--- config.mk ---
export PLATFORM = asap7
export DESIGN_NAME = weight_spad
export DESIGN_NICKNAME = d
export VERILOG_FILES = /design/src/rtl/spad_pkg.sv /design/src/rtl/spad_mem.sv /design/src/rtl/weight_spad.sv
export SDC_FILE = /design/constraint.sdc
export NUM_CORES = 1
export LEC_CHECK = 0
export ABC_AREA = 1
export BUFFER_PORTS_ARGS = -buffer_cell BUFx2_ASAP7_75t_R
export CAP_MARGIN = 5
export CORE_MARGIN = 3
export CORE_UTILIZATION = 66
export CORNER = BC
export CTS_CLUSTER_DIAMETER = 8
export DETAILED_ROUTE_END_ITERATION = 8
export PLACE_DENSITY = 0.86
export REMOVE_ABC_BUFFERS = 1
export SYNTH_ARGS = -nofsm -noshare
export SYNTH_HDL_FRONTEND = slang
export SYNTH_HIERARCHICAL = 1
export SYNTH_MINIMUM_KEEP_SIZE = 0
export SYNTH_SLANG_ARGS = --single-unit
--- constraint.sdc ---
# times in ps, capacitances in fF
create_clock -name clk -period 290 [get_ports clk]
set_clock_uncertainty 5 [all_clocks]
set_input_delay 0 -clock clk [delete_from_list [all_inputs] [get_ports clk]]
set_output_delay 0 -clock clk [all_outputs]
set_load 3 [all_outputs]
--- src/rtl/spad_pkg.sv ---
`default_nettype none
// ============================================================================
// Module      : spad_pkg
// Description : Shared types and helpers for the weight scratchpad.
//               - spad_state_e : controller state encoding
//               - spad_depth() : storage depth for a KxK filter
// Revision    : 1.0 - initial release
// ============================================================================
package spad_pkg;

  typedef enum logic [1:0] {
    ST_EMPTY = 2'd0,
    ST_LOAD  = 2'd1,
    ST_FULL  = 2'd2,
    ST_READ  = 2'd3
  } spad_state_e;

  function automatic int spad_depth(input int kernel_size);
    return kernel_size * kernel_size;
  endfunction

endpackage
`default_nettype wire

--- src/rtl/spad_mem.sv ---
`default_nettype none
// ============================================================================
// Module      : spad_mem
// Description : DEPTH x DATA_W register array, one synchronous write port and
//               one synchronous read port. The read register clears on reset
//               and holds its value on cycles without a read.
// Ports       : clk, reset        - clock, synchronous active-high reset
//               wr_en/addr/data   - write port
//               rd_en/addr        - read request, data appears next cycle
//               rd_data           - registered read data
// Revision    : 1.0 - initial release
// ============================================================================
module spad_mem #(
  parameter int DATA_W = 16,
  parameter int DEPTH  = 9,
  parameter int ADDR_W = 4
) (
  input  logic              clk,
  input  logic              reset,
  input  logic              wr_en,
  input  logic [ADDR_W-1:0] wr_addr,
  input  logic [DATA_W-1:0] wr_data,
  input  logic              rd_en,
  input  logic [ADDR_W-1:0] rd_addr,
  output logic [DATA_W-1:0] rd_data
);

  logic [DATA_W-1:0] mem_q [DEPTH];
  logic [DATA_W-1:0] rd_data_q;
  logic [DATA_W-1:0] rd_data_d;

  always_comb begin
    rd_data_d = rd_data_q;
    if (rd_en) rd_data_d = mem_q[rd_addr];
  end

  // Storage carries no reset; contents are don't-care until written.
  always_ff @(posedge clk) begin
    if (wr_en) mem_q[wr_addr] <= wr_data;
  end

  always_ff @(posedge clk) begin
    if (reset) rd_data_q <= '0;
    else       rd_data_q <= rd_data_d;
  end

  assign rd_data = rd_data_q;

endmodule
`default_nettype wire

--- src/rtl/weight_spad.sv ---
`default_nettype none
// ============================================================================
// Module      : weight_spad
// Description : Filter-weight scratchpad for a PE. Loads KERNEL_SIZE**2
//               words from the weight router, then replays them to the PE
//               in order (1-cycle read latency), wrapping for reuse.
// Ports       : clk, reset               - clock, sync active-high reset
//               w_data_spad, load_en_spad - weight write stream
//               clear                     - discard stored filter
//               rd_en                     - PE read request
//               rd_data, rd_valid, rd_last- read response
//               full, ovf_err, par_err    - status
//               wr_count                  - words stored
// Options     : WEIGHT_SPAD_PARITY_EN - store an even-parity bit per entry
//               and flag mismatches on par_err (tied 0 otherwise).
// Revision    : 1.0 - initial release
// ============================================================================
module weight_spad
  import spad_pkg::*;
#(
  parameter int DATA_BITWIDTH      = 16,
  parameter int ADDR_BITWIDTH_SPAD = 9,
  parameter int KERNEL_SIZE        = 3
) (
  input  logic                          clk,
  input  logic                          reset,
  input  logic [DATA_BITWIDTH-1:0]      w_data_spad,
  input  logic                          load_en_spad,
  input  logic                          clear,
  input  logic                          rd_en,
  output logic [DATA_BITWIDTH-1:0]      rd_data,
  output logic                          rd_valid,
  output logic                          rd_last,
  output logic                          full,
  output logic                          ovf_err,
  output logic                          par_err,
  output logic [ADDR_BITWIDTH_SPAD-1:0] wr_count
);

  localparam int DEPTH  = spad_depth(KERNEL_SIZE);
  localparam int MEM_AW = (DEPTH > 1) ? $clog2(DEPTH) : 1;
`ifdef WEIGHT_SPAD_PARITY_EN
  localparam int PAR_BITS = 1;
`else
  localparam int PAR_BITS = 0;
`endif
  localparam int MEM_W = DATA_BITWIDTH + PAR_BITS;

  localparam logic [ADDR_BITWIDTH_SPAD-1:0] LAST_IDX = ADDR_BITWIDTH_SPAD'(DEPTH - 1);
  localparam logic [ADDR_BITWIDTH_SPAD-1:0] ONE      = ADDR_BITWIDTH_SPAD'(1);

  spad_state_e state_q, state_d;
  logic [ADDR_BITWIDTH_SPAD-1:0] wr_count_q, wr_count_d;
  logic [ADDR_BITWIDTH_SPAD-1:0] rd_ptr_q, rd_ptr_d;
  logic ovf_err_q, ovf_err_d;
  logic rd_valid_q, rd_valid_d;
  logic rd_last_q, rd_last_d;

  logic              mem_we;
  logic              mem_re;
  logic [MEM_W-1:0]  mem_wdata;
  logic [MEM_W-1:0]  mem_rdata;

  // --------------------------------------------------------------------------
  // State register
  // --------------------------------------------------------------------------
  always_ff @(posedge clk) begin
    if (reset) begin
      state_q    <= ST_EMPTY;
      wr_count_q <= '0;
      rd_ptr_q   <= '0;
      ovf_err_q  <= 1'b0;
      rd_valid_q <= 1'b0;
      rd_last_q  <= 1'b0;
    end else begin
      state_q    <= state_d;
      wr_count_q <= wr_count_d;
      rd_ptr_q   <= rd_ptr_d;
      ovf_err_q  <= ovf_err_d;
      rd_valid_q <= rd_valid_d;
      rd_last_q  <= rd_last_d;
    end
  end

  // --------------------------------------------------------------------------
  // Next-state logic
  // --------------------------------------------------------------------------
  always_comb begin
    state_d = state_q;
    if (clear) begin
      state_d = ST_EMPTY;
    end else begin
      case (state_q)
        ST_EMPTY: if (load_en_spad) state_d = (DEPTH == 1) ? ST_FULL : ST_LOAD;
        ST_LOAD:  if (load_en_spad && (wr_count_q == LAST_IDX)) state_d = ST_FULL;
        ST_FULL,
        ST_READ:  if (rd_en) state_d = (rd_ptr_q == LAST_IDX) ? ST_FULL : ST_READ;
        default:  state_d = ST_EMPTY;
      endcase
    end
  end

  // --------------------------------------------------------------------------
  // Datapath / output logic
  // --------------------------------------------------------------------------
  always_comb begin
    wr_count_d = wr_count_q;
    rd_ptr_d   = rd_ptr_q;
    ovf_err_d  = ovf_err_q;
    rd_valid_d = 1'b0;
    rd_last_d  = 1'b0;
    mem_we     = 1'b0;
    mem_re     = 1'b0;
    if (clear) begin
      // Same-cycle load/read are dropped.
      wr_count_d = '0;
      rd_ptr_d   = '0;
      ovf_err_d  = 1'b0;
    end else begin
      case (state_q)
        ST_EMPTY,
        ST_LOAD: begin
          // wr_count is zero in EMPTY, so it doubles as the write address.
          if (load_en_spad) begin
            mem_we     = 1'b1;
            wr_count_d = wr_count_q + ONE;
          end
        end
        ST_FULL,
        ST_READ: begin
          if (load_en_spad) ovf_err_d = 1'b1;
          if (rd_en) begin
            mem_re     = 1'b1;
            rd_valid_d = 1'b1;
            rd_last_d  = (rd_ptr_q == LAST_IDX);
            rd_ptr_d   = (rd_ptr_q == LAST_IDX) ? '0 : rd_ptr_q + ONE;
          end
        end
        default: ;
      endcase
    end
  end

`ifdef WEIGHT_SPAD_PARITY_EN
  // Even parity: the stored bit makes the XOR of the whole entry zero.
  assign mem_wdata = {^w_data_spad, w_data_spad};
  assign par_err   = rd_valid_q & (^mem_rdata);
`else
  assign mem_wdata = w_data_spad;
  assign par_err   = 1'b0;
`endif

  spad_mem #(
    .DATA_W (MEM_W),
    .DEPTH  (DEPTH),
    .ADDR_W (MEM_AW)
  ) u_mem (
    .clk     (clk),
    .reset   (reset),
    .wr_en   (mem_we),
    .wr_addr (wr_count_q[MEM_AW-1:0]),
    .wr_data (mem_wdata),
    .rd_en   (mem_re),
    .rd_addr (rd_ptr_q[MEM_AW-1:0]),
    .rd_data (mem_rdata)
  );

  assign rd_data  = mem_rdata[DATA_BITWIDTH-1:0];
  assign rd_valid = rd_valid_q;
  assign rd_last  = rd_last_q;
  assign full     = (state_q == ST_FULL) || (state_q == ST_READ);
  assign ovf_err  = ovf_err_q;
  assign wr_count = wr_count_q;

endmodule
`default_nettype wire

==> Word level (Yosys, flattened, before mapping) <==
Memory sizes are Yosys's and may differ from the RTL's. A register that Yosys moved wholly into a read port is not among the register bits.
Index checks and enable logic that the tools add are counted.
{ "word_totals": {"register_bits": 23, "mem_bits_rw": 144, "in_bits": 21, "output_inout_bits": 30, "wordCells": 44, "mem_count": 1} }
{ "op_classes": {"n_addsub": 2, "n_eq_ne": 8, "muxes": 14, "bitwise": 2, "reduce_logical": 11} }
{ "mem_list": {"columns": ["name", "depth", "width", "read_ports", "rd_ports_with_merged_regs", "write_ports", "line_no", "rtl"], "rows": [
  ["u_mem.mem_q", 9, 16, 1, 1, 1, "spad_mem.sv:28", "logic [DATA_W-1:0] mem_q [DEPTH];"]
]} }
{ "ops": {"columns": ["cell", "count"], "rows": [
  ["9-bit by 1-bit adder with 9-bit output, second input constant", 2],
  ["9-bit by 4-bit equality test with 1-bit output, second input constant", 2],
  ["1-bit two-way mux", 9],
  ["9-bit two-way mux", 1],
  ["2-bit two-way mux", 3],
  ["2-bit != test, second input constant", 3],
  ["2-bit case mux with 3 select lines", 1],
  ["2-bit AND reduction", 3],
  ["2-bit OR reduction", 3],
  ["2-bit equality test, second input constant", 2],
  ["4-bit OR reduction", 1],
  ["3-bit AND reduction", 1],
  ["2-bit by 1-bit equality test with 1-bit output, second input constant", 1],
  ["2-bit zero test", 1],
  ["1-bit NOT", 2],
  ["1-bit logical AND", 1],
  ["1-bit logical OR", 1]
]} }

==> Longest topological paths before layout <==
Gate-level depths: netlist of the first run.
{ "logic_depth": {"word_depth": 6, "depth_mapped": 10, "mapped_depth_nobuf": 7} }

==> By module <==
Netlist of the first run, hierarchy kept.
{ "modules_own_cells": {"columns": ["module", "n_inst", "cells_each", "area_per_inst_um2", "seq_area_each_um2"], "rows": [
  ["spad_mem", 1, 859, 113.243, 46.656],
  ["weight_spad", 1, 158, 19.129, 6.707]
]} }

==> Least setup slack after synthesis of the first run <==
Ideal clock, no wire load.
{ "synth_path": {"kind": "reg2reg", "from": "register state_q[1]", "to": "memory u_mem.mem_q[3][0]", "setup_ps": 15.1, "t_arrival_ps": 177.3, "t_required_ps": 269.9, "slack_ps": 92.6, "stages_incl_launch_ff": 8, "n_path_buf": 2, "period_less_slack_ps": 197.4, "cell_sequence": "DFFHQNx1 -> BUFx6f -> AND3x1 -> AND3x1 -> NAND2x1 -> BUFx3 -> NAND2x1 -> OA21x2"} }
{ "synth_via": {"elab_chain_len": 6, "elab_cells_between_ends": 7, "classes_between": "1 x eq/ne; 4 x mux; 2 x reduce/logical"} }
{ "synth_rtl": {"columns": ["element", "line_no", "rtl"], "rows": [
  ["start: declaration", "weight_spad.sv:52", "spad_state_e state_q, state_d;"],
  ["start signal: assignment", "weight_spad.sv:76", "state_q <= state_d;"],
  ["2-bit by 1-bit equality test with 1-bit output / 2-bit zero test (equally long branches)", "weight_spad.sv:120", "case (state_q)"],
  ["2-bit OR reduction (*)", "weight_spad.sv:120", null],
  ["1-bit two-way mux (*)", "weight_spad.sv:120", null],
  ["1-bit two-way mux (*)", "weight_spad.sv:114", "if (clear) begin"],
  ["via mem_we", "weight_spad.sv:59", "logic mem_we;"],
  ["1-bit two-way mux (*)", "spad_mem.sv:39", "if (wr_en) mem_q[wr_addr] <= wr_data;"],
  ["1-bit two-way mux (implied by the code) (*)", "spad_mem.sv:39", null],
  ["end: declaration", "spad_mem.sv:28", null]
]} }
The timed path passes the listed nets; every way through them passes the cells marked *.

==> impl_metrics.json, run 1 <==
{
  "run_status": "finished, final reports clean",
  "post_synth.cell_area_avg_um2": 0.130,
  "report.final.slew_viol_count": 0,
  "timing.critical_path.cells": "INVx2, BUFx6f, NAND2x1, NAND2x1, AOI21x1, OAI21x1, AOI21x1",
  "max_freq_mhz": 4410,
  "synth_comb_area_leader": "compound AO/OA/AOI/OAI gates",
  "netSwitchingPower_mw": 0.530,
  "firstDrtPassIters": 3,
  "maxSlewHeadroom_pct": 53.0,
  "top_post_synthesis_cells_by_area": "DFFHQNx1, NAND2x1, OA21x2",
  "antenna_left": 0,
  "cts_made_buffers": 17,
  "ys.warnings.count": 33,
  "worst_pin_slew_ps": 150,
  "final_setup_fails": 0,
  "m3RoutedLength_um": 1240,
  "synth-main-ff-cell": "DFFHQNx1",
  "finalWeightedCongestion": 0.533,
  "slowest_delay_ps": 54,
  "design.portCount": 51,
  "min_delay_path_depth": 6,
  "antenna_cells_inserted": 0,
  "routed-wl-m4_um": 254,
  "drt-vias-per-instance": 6.96,
  "grt_usage_pct": 7.44,
  "start_util_pct": 68.2,
  "postSynthRegisterBits": 183,
  "grt_pass1_wl_um": 4020,
  "timing_hold_violations_final": 0,
  "power_leakage_nw": 98.0,
  "drt-initial-drc-count": 134,
  "power.sequential.fraction_pct": 48.4,
  "synth_cell_types": 34,
  "r2r_end": "u_mem/rd_data[0]$_SDFFE_PP0P_",
  "cts.sinks": 183,
  "power.density_mw_per_mm2": 15100,
  "post_cts_resized": 0,
  "syn_area_um2": 132,
  "finalCriticalPeriod_ps": 227,
  "reg2reg_slack_ps": 63,
  "dr_total_vias": 8703,
  "m2_length_um": 903,
  "design.final.nets": 1158,
  "clockRootBuffer": "BUFx4",
  "dp_hpwl_um": 1500,
  "design_power_total_mw": 2.23,
  "holdCritPathClass": "in2reg",
  "cpMaxStageDelayCell": "DFFHQNx1",
  "fp-row-count": 51,
  "via_count_of_the_first_global_routing_pass": 8103,
  "ys_async_sr_fraction_pct": 0,
  "post_route_cells_drive_above_1_share_pct": 33.5,
  "yosys.area_share.xor_xnor_pct": 0,
  "power.internal_mw": 1.70,
  "syn_inst": 1017,
  "timing.critical_path.to_type": "flip-flop",
  "holdCritStartpoint": "w_data_spad[9]",
  "timing.hold.ws_ps": 3.84,
  "synth_adder_area_share_pct": 0,
  "port_buffers": 49,
  "synth_largest_area_cell": "DFFHQNx1",
  "setup_crit_path_kind": "reg2reg",
  "drv.max_cap_violation_count": 0,
  "post-route-period-util_pct": 78.2,
  "worstSkewPairLatency_ps": 63,
  "cts.htree.levels": 4,
  "drt_drc_violations_left": 0,
  "floorplan.die_area_um2": 407,
  "cp_max_fo": 70,
  "min_to": "u_mem/mem_q[3][9]$_DFFE_PP_",
  "worstRegToRegCells": 7,
  "area_of_the_core_region_um2": 194,
  "yosys.area_share.simple_pct": 23.0,
  "area_growth_syn_to_layout_pct": 11.3,
  "grt_overflow_total": 0,
  "power.switching_fraction_pct": 23.8,
  "path_clk_slew_ps": 15,
  "yosysSeqAreaShare_pct": 40.3,
  "critical_path_source_type": "flip-flop",
  "tritoncts": "built",
  "pwr-share-clk_pct": 40.4,
  "die_boundary_height_um": 20.2,
  "synth_compound_area_share_pct": 28.2,
  "critical_path_required_ps": 339,
  "setup_repair_after_global_routing_missed_its_margin": "no",
  "routed_wire_length_per_instance_um": 1.96,
  "cts.repair_timing.setup_buffer_count": 0,
  "largest_net_degree_at_the_start_of_global_routing": 71,
  "p_comb_share_pct": 11.2,
  "drt_wl_total_um": 2450,
  "crit-reg2reg-launch": "rd_ptr_q[1]$_SDFFE_PP0P_",
  "post-synth-top-area-fraction_pct": 40.3,
  "critical_path_arrival_ps": 275,
  "die_wd_um": 20.2,
  "max-clock-path-buffers": 2,
  "vdd_drop_max_uv": 6140
}
-- final cells by class --
class | instances | area (um2)
Multi-Input combinational cell | 674 | 67.8
Sequential cell | 183 | 53.4
Fill cell | 962 | 46.7
Timing Repair Buffer | 180 | 13.5
Clock buffer | 25 | 5.34
Inverter | 80 | 3.73
Tap cell | 102 | 2.97
Clock inverter | 6 | 0.554
Tie cell | 1 | 0.0437
-- per-stage QoR --
| step | cells | area (um2) | TNS [ps] | setup slack (ps) | utilization, % |
|---|---|---|---|---|---|
| 2_1_floorplan | 938 | 125 | -3993 | -246 | - |
| 3_3_place_gp | 1106 | 133 | 0 | 76.6 | 68.6 |
| 3_5_place_dp | 1106 | 133 | 0 | 74.6 | 68.6 |
| 4_1_cts | 1251 | 147 | 0 | 78.1 | 75.9 |
| 5_1_grt | 1251 | 147 | 0 | 60.3 | 75.9 |
| 6_report | 1251 | 147 | 0 | 63.1 | 75.9 |
-- cell usage after synthesis, drive strengths merged, types with 3 or more instances --
| cell | number |
|---|---|
| NOR2 | 120 |
| AOI21 | 80 |
| AND3 | 17 |
| BUF | 79 |
| NAND2 | 169 |
| DFFHQN | 183 |
| OAI21 | 90 |
| AND2 | 13 |
| NAND3 | 3 |
| AO21 | 42 |
| AND4 | 3 |
| INV | 80 |
| OA21 | 131 |
-- cell usage in the layout (no fill, tap or decap), types with 3 or more instances in the layout --
| cell type | netlist | final |
|---|---|---|
| BUFx2 | 43 | 164 |
| OAI21x1 | 90 | 90 |
| DFFHQNx1 | 183 | 183 |
| AND2x2 | 10 | 10 |
| BUFx10 | 0 | 16 |
| OA21x2 | 131 | 131 |
| AND2x4 | 3 | 3 |
| NAND2x1 | 161 | 161 |
| AND3x1 | 16 | 16 |
| INVx2 | 5 | 7 |
| AOI21x1 | 80 | 80 |
| NOR2x1 | 113 | 113 |
| BUFx4f | 2 | 3 |
| INVx1 | 72 | 70 |
| NAND2x2 | 8 | 8 |
| BUFx3 | 22 | 14 |
| NOR2x2 | 7 | 7 |
| BUFx6f | 6 | 3 |
| BUFx24 | 0 | 3 |
| AO21x1 | 41 | 41 |
| INVx3 | 1 | 4 |
| AND4x1 | 3 | 3 |
-- cell families after synthesis --
logic type | count (synthesis)
DFF | 183
and+or+nand+nor | 328
buffers and inverters | 159
AOI/OAI and AO/OA | 346
other | 1
-- flip-flops by register name (all words and copies together) (netlist names) --
signal and count:
u_mem/mem_q 144, wr_count 9, u_mem/rd_data 16, rd_last 1, ovf_err 1, state_q 2, rd_valid 1, rd_ptr_q 9
-- critical path: cells and delay by family, from the launching register on --
family / cells / cell delay [ps]
DFF: 1 / 54
and+or+nand+nor: 2 / 38
buffers and inverters: 2 / 51
AOI/OAI and AO/OA: 3 / 32
-- what timing repair did --
item,CTS,global route
hold buffers,114,0
hold endpoints to repair,181,0
endpoints found under the setup margin,0,0
-- per-layer routing --
layer	share of wire [%]	global-route usage, %	vias to the layer above
M3	50	15.3	437
M5	2.3	1.62	0
M6	0	0	0
M7	0	0	-
M1	-	-	3518
M4	10	2.07	55
M2	37	16.9	4693
-- worst max path at each step --
stage | endpoint | startpoint | slack [ps]
global placement | u_mem/mem_q[6][0]$_DFFE_PP_ | wr_count[3]$_SDFFE_PP0P_ | 77
CTS | u_mem/mem_q[6][13]$_DFFE_PP_ | wr_count[3]$_SDFFE_PP0P_ | 78
global route | u_mem/rd_data[0]$_SDFFE_PP0P_ | rd_ptr_q[1]$_SDFFE_PP0P_ | 60
floorplan | u_mem/rd_data[0]$_SDFFE_PP0P_ | rd_ptr_q[1]$_SDFFE_PP0P_ | -246
finish | u_mem/rd_data[0]$_SDFFE_PP0P_ | rd_ptr_q[1]$_SDFFE_PP0P_ | 63
detailed placement | u_mem/mem_q[0][0]$_DFFE_PP_ | wr_count[0]$_SDFFE_PP0P_ | 75
-- power by group through the flow --
stage,sequential [mW],clock [mW],combinational (mW)
detailed placement,1.11,0,0.222
global placement,1.11,0,0.219
finish,1.08,0.899,0.249
CTS,1.08,0.901,0.248
global route,1.08,0.929,0.261
floorplan,1.11,0,0.192
Note: power is estimated with default switching activity, not from simulation.
==> run 2: changes to the inputs <==
--- a/config.mk
+++ b/config.mk
@@ -9,11 +9,11 @@
 export BUFFER_PORTS_ARGS = -buffer_cell BUFx2_ASAP7_75t_R
 export CAP_MARGIN = 5
 export CORE_MARGIN = 3
-export CORE_UTILIZATION = 66
+export CORE_UTILIZATION = 56
 export CORNER = BC
 export CTS_CLUSTER_DIAMETER = 8
 export DETAILED_ROUTE_END_ITERATION = 8
-export PLACE_DENSITY = 0.86
+export PLACE_DENSITY = 0.78
 export REMOVE_ABC_BUFFERS = 1
 export SYNTH_ARGS = -nofsm -noshare
 export SYNTH_HDL_FRONTEND = slang
==> constraint.sdc (replaced) <==
# times in ps, capacitances in fF
create_clock -name clk -period 200 [get_ports clk]
set_clock_uncertainty 5 [all_clocks]
set_input_delay 0 -clock clk [delete_from_list [all_inputs] [get_ports clk]]
set_output_delay 0 -clock clk [all_outputs]
set_load 3 [all_outputs]
==> run 2 against run 1 <==
Via count about the same; die area up 12%; maximum frequency up 17%; power up 44%; cell count up 1.4%; count of clock-buffer cells in the layout down 3; global-route usage down 0.80 points; non-clock buffer count up 7; register-to-register slack worse by 57 ps; clock power up 43%; cell area up 1.7%; largest power group unchanged.
==> impl_metrics.json, run 2 (synthesis results as in run 1) <==
{
  "run_status": "finished, final reports clean",
  "drt-vias-per-instance": 6.86,
  "setup_crit_path_kind": "reg2reg",
  "regMostFlops": "u_mem/mem_q",
  "n_fill_cell": 1203,
  "path_buf_inv": 4,
  "fin_tns_setup_ps": 0,
  "timing_hold_violations_final": 0,
  "cpMaxStageDelayCell": "DFFHQNx1",
  "critical_path_source_type": "flip-flop",
  "highest-signal-layer": "M5",
  "max-clock-path-buffers": 2,
  "drv.max_cap_violation_count": 0,
  "dp_hpwl_um": 1660,
  "post_route_cells_drive_above_1_share_pct": 34.2,
  "critical_path.most_common_cell": "BUFx2",
  "combined_area_of_the_multi_input_logic_cells_um2": 67.8,
  "layout_commonest_cell": "DFFHQNx1",
  "clockRootBuffer": "BUFx4",
  "timing.critical_path.to_type": "flip-flop",
  "max_freq_mhz": 5150,
  "maxSlewHeadroom_pct": 77.4,
  "area_growth_syn_to_layout_pct": 13.3,
  "timing.critical_path.cells": "AND3x2, INVx1, OR5x1, BUFx10, NOR2x1, BUFx2, AOI21x1, BUFx2",
  "power_leakage_nw": 102,
  "drt-initial-drc-count": 132,
  "critical_path_arrival_ps": 246,
  "flip_flop_count_of_the_largest_register_all_copies_and_words_added": 144,
  "antenna_left": 0,
  "die_boundary_height_um": 21.4,
  "vdd_drop_max_uv": 8510,
  "worst_pin_slew_ps": 72.4,
  "dr_total_vias": 8711,
  "grt_pass1_wl_um": 4010,
  "port_buffers": 49,
  "ff_latch_area_um2": 53.4,
  "die_wd_um": 21.4,
  "path_clk_slew_ps": 14,
  "holdCritPathClass": "in2reg",
  "m3RoutedLength_um": 1240,
  "cp_max_fo": 16,
  "cts_made_buffers": 17,
  "worstSkewPairLatency_ps": 62,
  "power.density_mw_per_mm2": 21400,
  "setup_repair_after_global_routing_missed_its_margin": "no",
  "routed-wl-m4_um": 203,
  "start_util_pct": 57.1,
  "fp-row-count": 56,
  "cts.htree.levels": 4,
  "area_of_the_core_region_um2": 232,
  "m2_length_um": 1050,
  "layout.cells.most_common_list": "DFFHQNx1, NAND2x1, BUFx2, OA21x2, NOR2x1",
  "drt_wl_total_um": 2540,
  "routed_wire_length_per_instance_um": 2.00,
  "drt_drc_violations_left": 0,
  "finalCriticalPeriod_ps": 194,
  "finalWeightedCongestion": 0.534,
  "cp_top_family": "simple AND/OR/NAND/NOR gates",
  "antenna_cells_inserted": 0,
  "slowest_delay_ps": 40,
  "via_count_of_the_first_global_routing_pass": 7975,
  "grt_usage_pct": 6.64,
  "design.portCount": 51,
  "timing.hold.ws_ps": 2.36,
  "post-route-period-util_pct": 97.1,
  "report.final.slew_viol_count": 0,
  "final_setup_fails": 0,
  "firstDrtPassIters": 4,
  "cts.sinks": 183,
  "design.final.nets": 1165,
  "tritoncts": "built",
  "floorplan.die_area_um2": 457,
  "critical_path_required_ps": 252,
  "largest_net_degree_at_the_start_of_global_routing": 38,
  "grt_overflow_total": 0
}
-- run 2: tightest hold or removal path, cell delays in order --
cell and delay [ps]:
BUFx2 11, BUFx2 12, BUFx2 12, BUFx2 12, BUFx2 19, NOR2x1 10
AOI21x1 6
-- run 2: worst paths after layout --
kind,to,slack [ps],cells past startpoint,startpoint
worst max-delay path,u_mem/mem_q[8][15]$_DFFE_PP_,6,8,state_q[1]$_SDFFE_PP0P_
worst min-delay path,u_mem/mem_q[8][13]$_DFFE_PP_,2,7,w_data_spad[13]
worst max register to register,u_mem/mem_q[8][15]$_DFFE_PP_,6,8,state_q[1]$_SDFFE_PP0P_
worst min register to register,u_mem/mem_q[8][8]$_DFFE_PP_,31,1,u_mem/mem_q[8][8]$_DFFE_PP_
-- run 2: area by class of cell --
class | instances | share of cell area (%)
inverters | 80 | 2.51
flip-flops and latches | 183 | 35.6
repair buffers | 187 | 10.4
well taps | 112 | 2.18
clock buffers | 22 | 3.25
tie cells | 1 | 0.0292
clock inverters | 10 | 0.759
multi-input cells | 674 | 45.2
-- run 2: layer usage --
metal  up-vias  global-route usage, %
M1        3533                      -
M7           -                      0
M3         351                   13.2
M5           0                   1.27
M4          48                   1.67
M2        4779                   15.9
M6           0                      0
-- run 2: repair_timing --
| action | in CTS | in global routing |
|---|---|---|
| hold buffers | 97 | 0 |
| setup buffers | 0 | 0 |
| endpoints found under the hold margin | 183 | 0 |
| gates resized for setup | 0 | 5 |
| setup endpoints to repair | 0 | 1 |
-- run 2: metrics by stage --
step	power [mW]	cell area [um2]	util, %	cells	worst slack, ps
after floorplan	1.88	125	-	938	-336
after global placement	1.93	137	58.9	1139	8.51
after detailed placement	1.93	137	58.9	1139	7.91
after CTS	3.22	150	64.6	1268	1.31
after global routing	3.27	150	64.7	1269	0.166
final	3.21	150	64.7	1269	5.72
-- run 2: power breakdown --
part | leakage, nW | total (mW) | switching, mW | internal [mW]
Sequential | 25.6 | 1.56 | 0.0620 | 1.50
Clock | 5.42 | 1.29 | 0.563 | 0.723
Combinational | 71.4 | 0.363 | 0.168 | 0.194
Total | 102 | 3.21 | 0.793 | 2.42
==> run 3: changes to the inputs <==
--- a/config.mk
+++ b/config.mk
@@ -9,11 +9,11 @@
 export BUFFER_PORTS_ARGS = -buffer_cell BUFx2_ASAP7_75t_R
 export CAP_MARGIN = 5
 export CORE_MARGIN = 3
-export CORE_UTILIZATION = 56
+export CORE_UTILIZATION = 49
 export CORNER = BC
 export CTS_CLUSTER_DIAMETER = 8
 export DETAILED_ROUTE_END_ITERATION = 8
-export PLACE_DENSITY = 0.78
+export PLACE_DENSITY = 0.7
 export REMOVE_ABC_BUFFERS = 1
 export SYNTH_ARGS = -nofsm -noshare
 export SYNTH_HDL_FRONTEND = slang
==> run 3 against run 2 <==
The run now ends with hold timing unresolved; non-clock buffer count rose by 32; flip-flop and latch count did not move; die area rose by 10%; hold slack got worse by 3.2 ps; sequential power barely moved; worst setup slack got worse by 1.7 ps; power rose by 0.69%; via count rose by 1.5%; critical endpoint unchanged; highest routed layer unchanged; cell count rose by 3.0%; global-route usage fell by 0.38 points; largest cell class unchanged; largest power group unchanged; critical path depth rose by 1.
==> impl_metrics.json, run 3 (synthesis results as in run 1) <==
{
  "finalCriticalPeriod_ps": 196,
  "drv.max_cap_violation_count": 0,
  "design.final.nets": 1197,
  "drt_drc_violations_left": 0,
  "design.portCount": 51,
  "drt-vias-per-instance": 6.77,
  "layout.cells.most_common_list": "DFFHQNx1, BUFx2, NAND2x1, OA21x2, NOR2x1",
  "grt_pass1_wl_um": 4130,
  "setup_crit_path_kind": "reg2reg",
  "holdCritStartpoint": "w_data_spad[11]",
  "antenna_cells_inserted": 0,
  "firstDrtPassIters": 4,
  "power.density_mw_per_mm2": 21100,
  "worstRegToRegCells": 9,
  "worstSkewPairLatency_ps": 68,
  "maxSlewHeadroom_pct": 72.9,
  "drt_wl_total_um": 2680,
  "final_setup_fails": 0,
  "crit-reg2reg-launch": "wr_count[0]$_SDFFE_PP0P_",
  "timing_hold_violations_final": 3,
  "start_util_pct": 50.8,
  "holdCritPathClass": "in2reg",
  "clockRootBuffer": "BUFx4",
  "area_growth_syn_to_layout_pct": 15.7,
  "dr_total_vias": 8845,
  "floorplan.die_area_um2": 503,
  "die_boundary_height_um": 22.4,
  "r2r_end": "u_mem/mem_q[8][15]$_DFFE_PP_",
  "timing.critical_path.to_type": "flip-flop",
  "final_area_um2": 153,
  "antenna_left": 0,
  "via_count_of_the_first_global_routing_pass": 7948,
  "dp_hpwl_um": 1740,
  "largest_net_degree_at_the_start_of_global_routing": 40,
  "die_wd_um": 22.4,
  "post-route-period-util_pct": 98.0,
  "max_freq_mhz": 5100,
  "path_buf_inv": 6,
  "run_status": "finished, violations left",
  "critical_path_required_ps": 256,
  "cts.htree.levels": 4,
  "path_clk_slew_ps": 14,
  "cpMaxStageDelayCell": "DFFHQNx1",
  "grt_overflow_total": 0,
  "flip_flop_count_of_the_largest_register_all_copies_and_words_added": 144,
  "vdd_drop_max_uv": 10200,
  "power_leakage_nw": 107,
  "critical_path_arrival_ps": 252,
  "cts.sinks": 183,
  "reg2reg_slack_ps": 4,
  "port_buffers": 49,
  "cp_max_fo": 7,
  "timing.hold.ws_ps": -0.813,
  "drt-initial-drc-count": 130,
  "max-clock-path-buffers": 2,
  "cts_made_buffers": 17,
  "post_route_cells_drive_above_1_share_pct": 35.9,
  "grt_usage_pct": 6.26,
  "slowest_delay_ps": 40,
  "postLayoutCoreUtil_pct": 58.8,
  "regMostFlops": "u_mem/mem_q",
  "tritoncts": "built",
  "cp_top_family": "buffers and inverters",
  "layout_commonest_cell": "DFFHQNx1",
  "setup_repair_after_global_routing_missed_its_margin": "no",
  "routed_wire_length_per_instance_um": 2.05,
  "timing.critical_path.cells": "INVx1, BUFx3, OR5x1, BUFx10, BUFx6f, NOR2x1, BUFx2, AOI21x1, BUFx2",
  "report.final.slew_viol_count": 0,
  "finalWeightedCongestion": 0.534,
  "critical_path_source_type": "flip-flop",
  "fp-row-count": 59,
  "area_of_the_core_region_um2": 261,
  "critical_path.most_common_cell": "BUFx2",
  "min_to": "u_mem/mem_q[8][11]$_DFFE_PP_",
  "worst_pin_slew_ps": 86.7,
  "dpl_cell_area_um2": 137,
  "failed_checks": "hold timing",
  "min_delay_path_depth": 7
}
## run 3: cell types whose count changed in the layout (fill, tap and decap cells not counted), moves of 2 or more
cell    before  now
BUFx3       22   33
BUFx12       0    2
INVx6        1    3
BUFx24       4    2
BUFx2      147  162
BUFx6f      16   24
INVx3        5    3
INVx5        5    2
## run 3: layout make-up
type	count	area [um2]
Clock buffer	24	5.02
Clock inverter	8	1.27
Fill cell	1385	108
Inverter	80	3.75
Multi-Input combinational cell	674	67.9
Sequential cell	183	53.4
Tap cell	118	3.44
Tie cell	1	0.0437
Timing Repair Buffer	219	18.3
## run 3: worst max-delay path by stage
| stage | end | start | cells after the start | slack [ps] |
|---|---|---|---|---|
| after floorplan | u_mem/rd_data[0]$_SDFFE_PP0P_ | rd_ptr_q[1]$_SDFFE_PP0P_ | 7 | -336 |
| after global placement | u_mem/mem_q[2][3]$_DFFE_PP_ | state_q[1]$_SDFFE_PP0P_ | 6 | 17 |
| after global routing | u_mem/mem_q[8][9]$_DFFE_PP_ | wr_count[0]$_SDFFE_PP0P_ | 9 | 0.08 |
| after CTS | u_mem/mem_q[8][7]$_DFFE_PP_ | wr_count[0]$_SDFFE_PP0P_ | 8 | 0.4 |
| after detailed placement | u_mem/mem_q[3][1]$_DFFE_PP_ | state_q[1]$_SDFFE_PP0P_ | 6 | 15 |
| final | u_mem/mem_q[8][15]$_DFFE_PP_ | wr_count[0]$_SDFFE_PP0P_ | 9 | 4 |
## run 3: stage by stage
stage	std cells	power [mW]	setup slack, ps	hold WS [ps]	TNS (ps)
after CTS	1293	3.24	0.367	0.121	0
after floorplan	938	1.88	-336	-2.84	-9144
after detailed placement	1153	1.94	15.1	20.8	0
after global routing	1307	3.31	0.0751	0.199	0
final	1307	3.23	4.02	-0.813	0
after global placement	1153	1.94	16.8	20.2	0
## run 3: where the power goes
group	internal [mW]	switching, mW	total [mW]
sequential	1.50	0.0621	1.56
clock	0.737	0.565	1.30
combinational	0.199	0.171	0.369
## run 3: repair_timing
item | in CTS | in global routing
gates resized for setup | 0 | 7
hold buffers | 108 | 4
endpoints found under the hold margin | 183 | 15
setup buffers | 0 | 9
endpoints found under the setup margin | 0 | 7
## run 3: worst register-to-register path, stage delays in order, from the launching register on
cell and delay (ps):
DFFHQNx1 40, INVx1 14, BUFx3 19, OR5x1 34, BUFx10 21, BUFx6f 16
NOR2x1 10, BUFx2 14, AOI21x1 6, BUFx2 15
## run 3: routing by layer
metal | wire length (um) | global-route usage, %
M2 | 1110 | 15.1
M3 | 1290 | 12.4
M4 | 229 | 1.71
M5 | 48 | 1.14
M6 | 0 | 0
M7 | 0 | 0
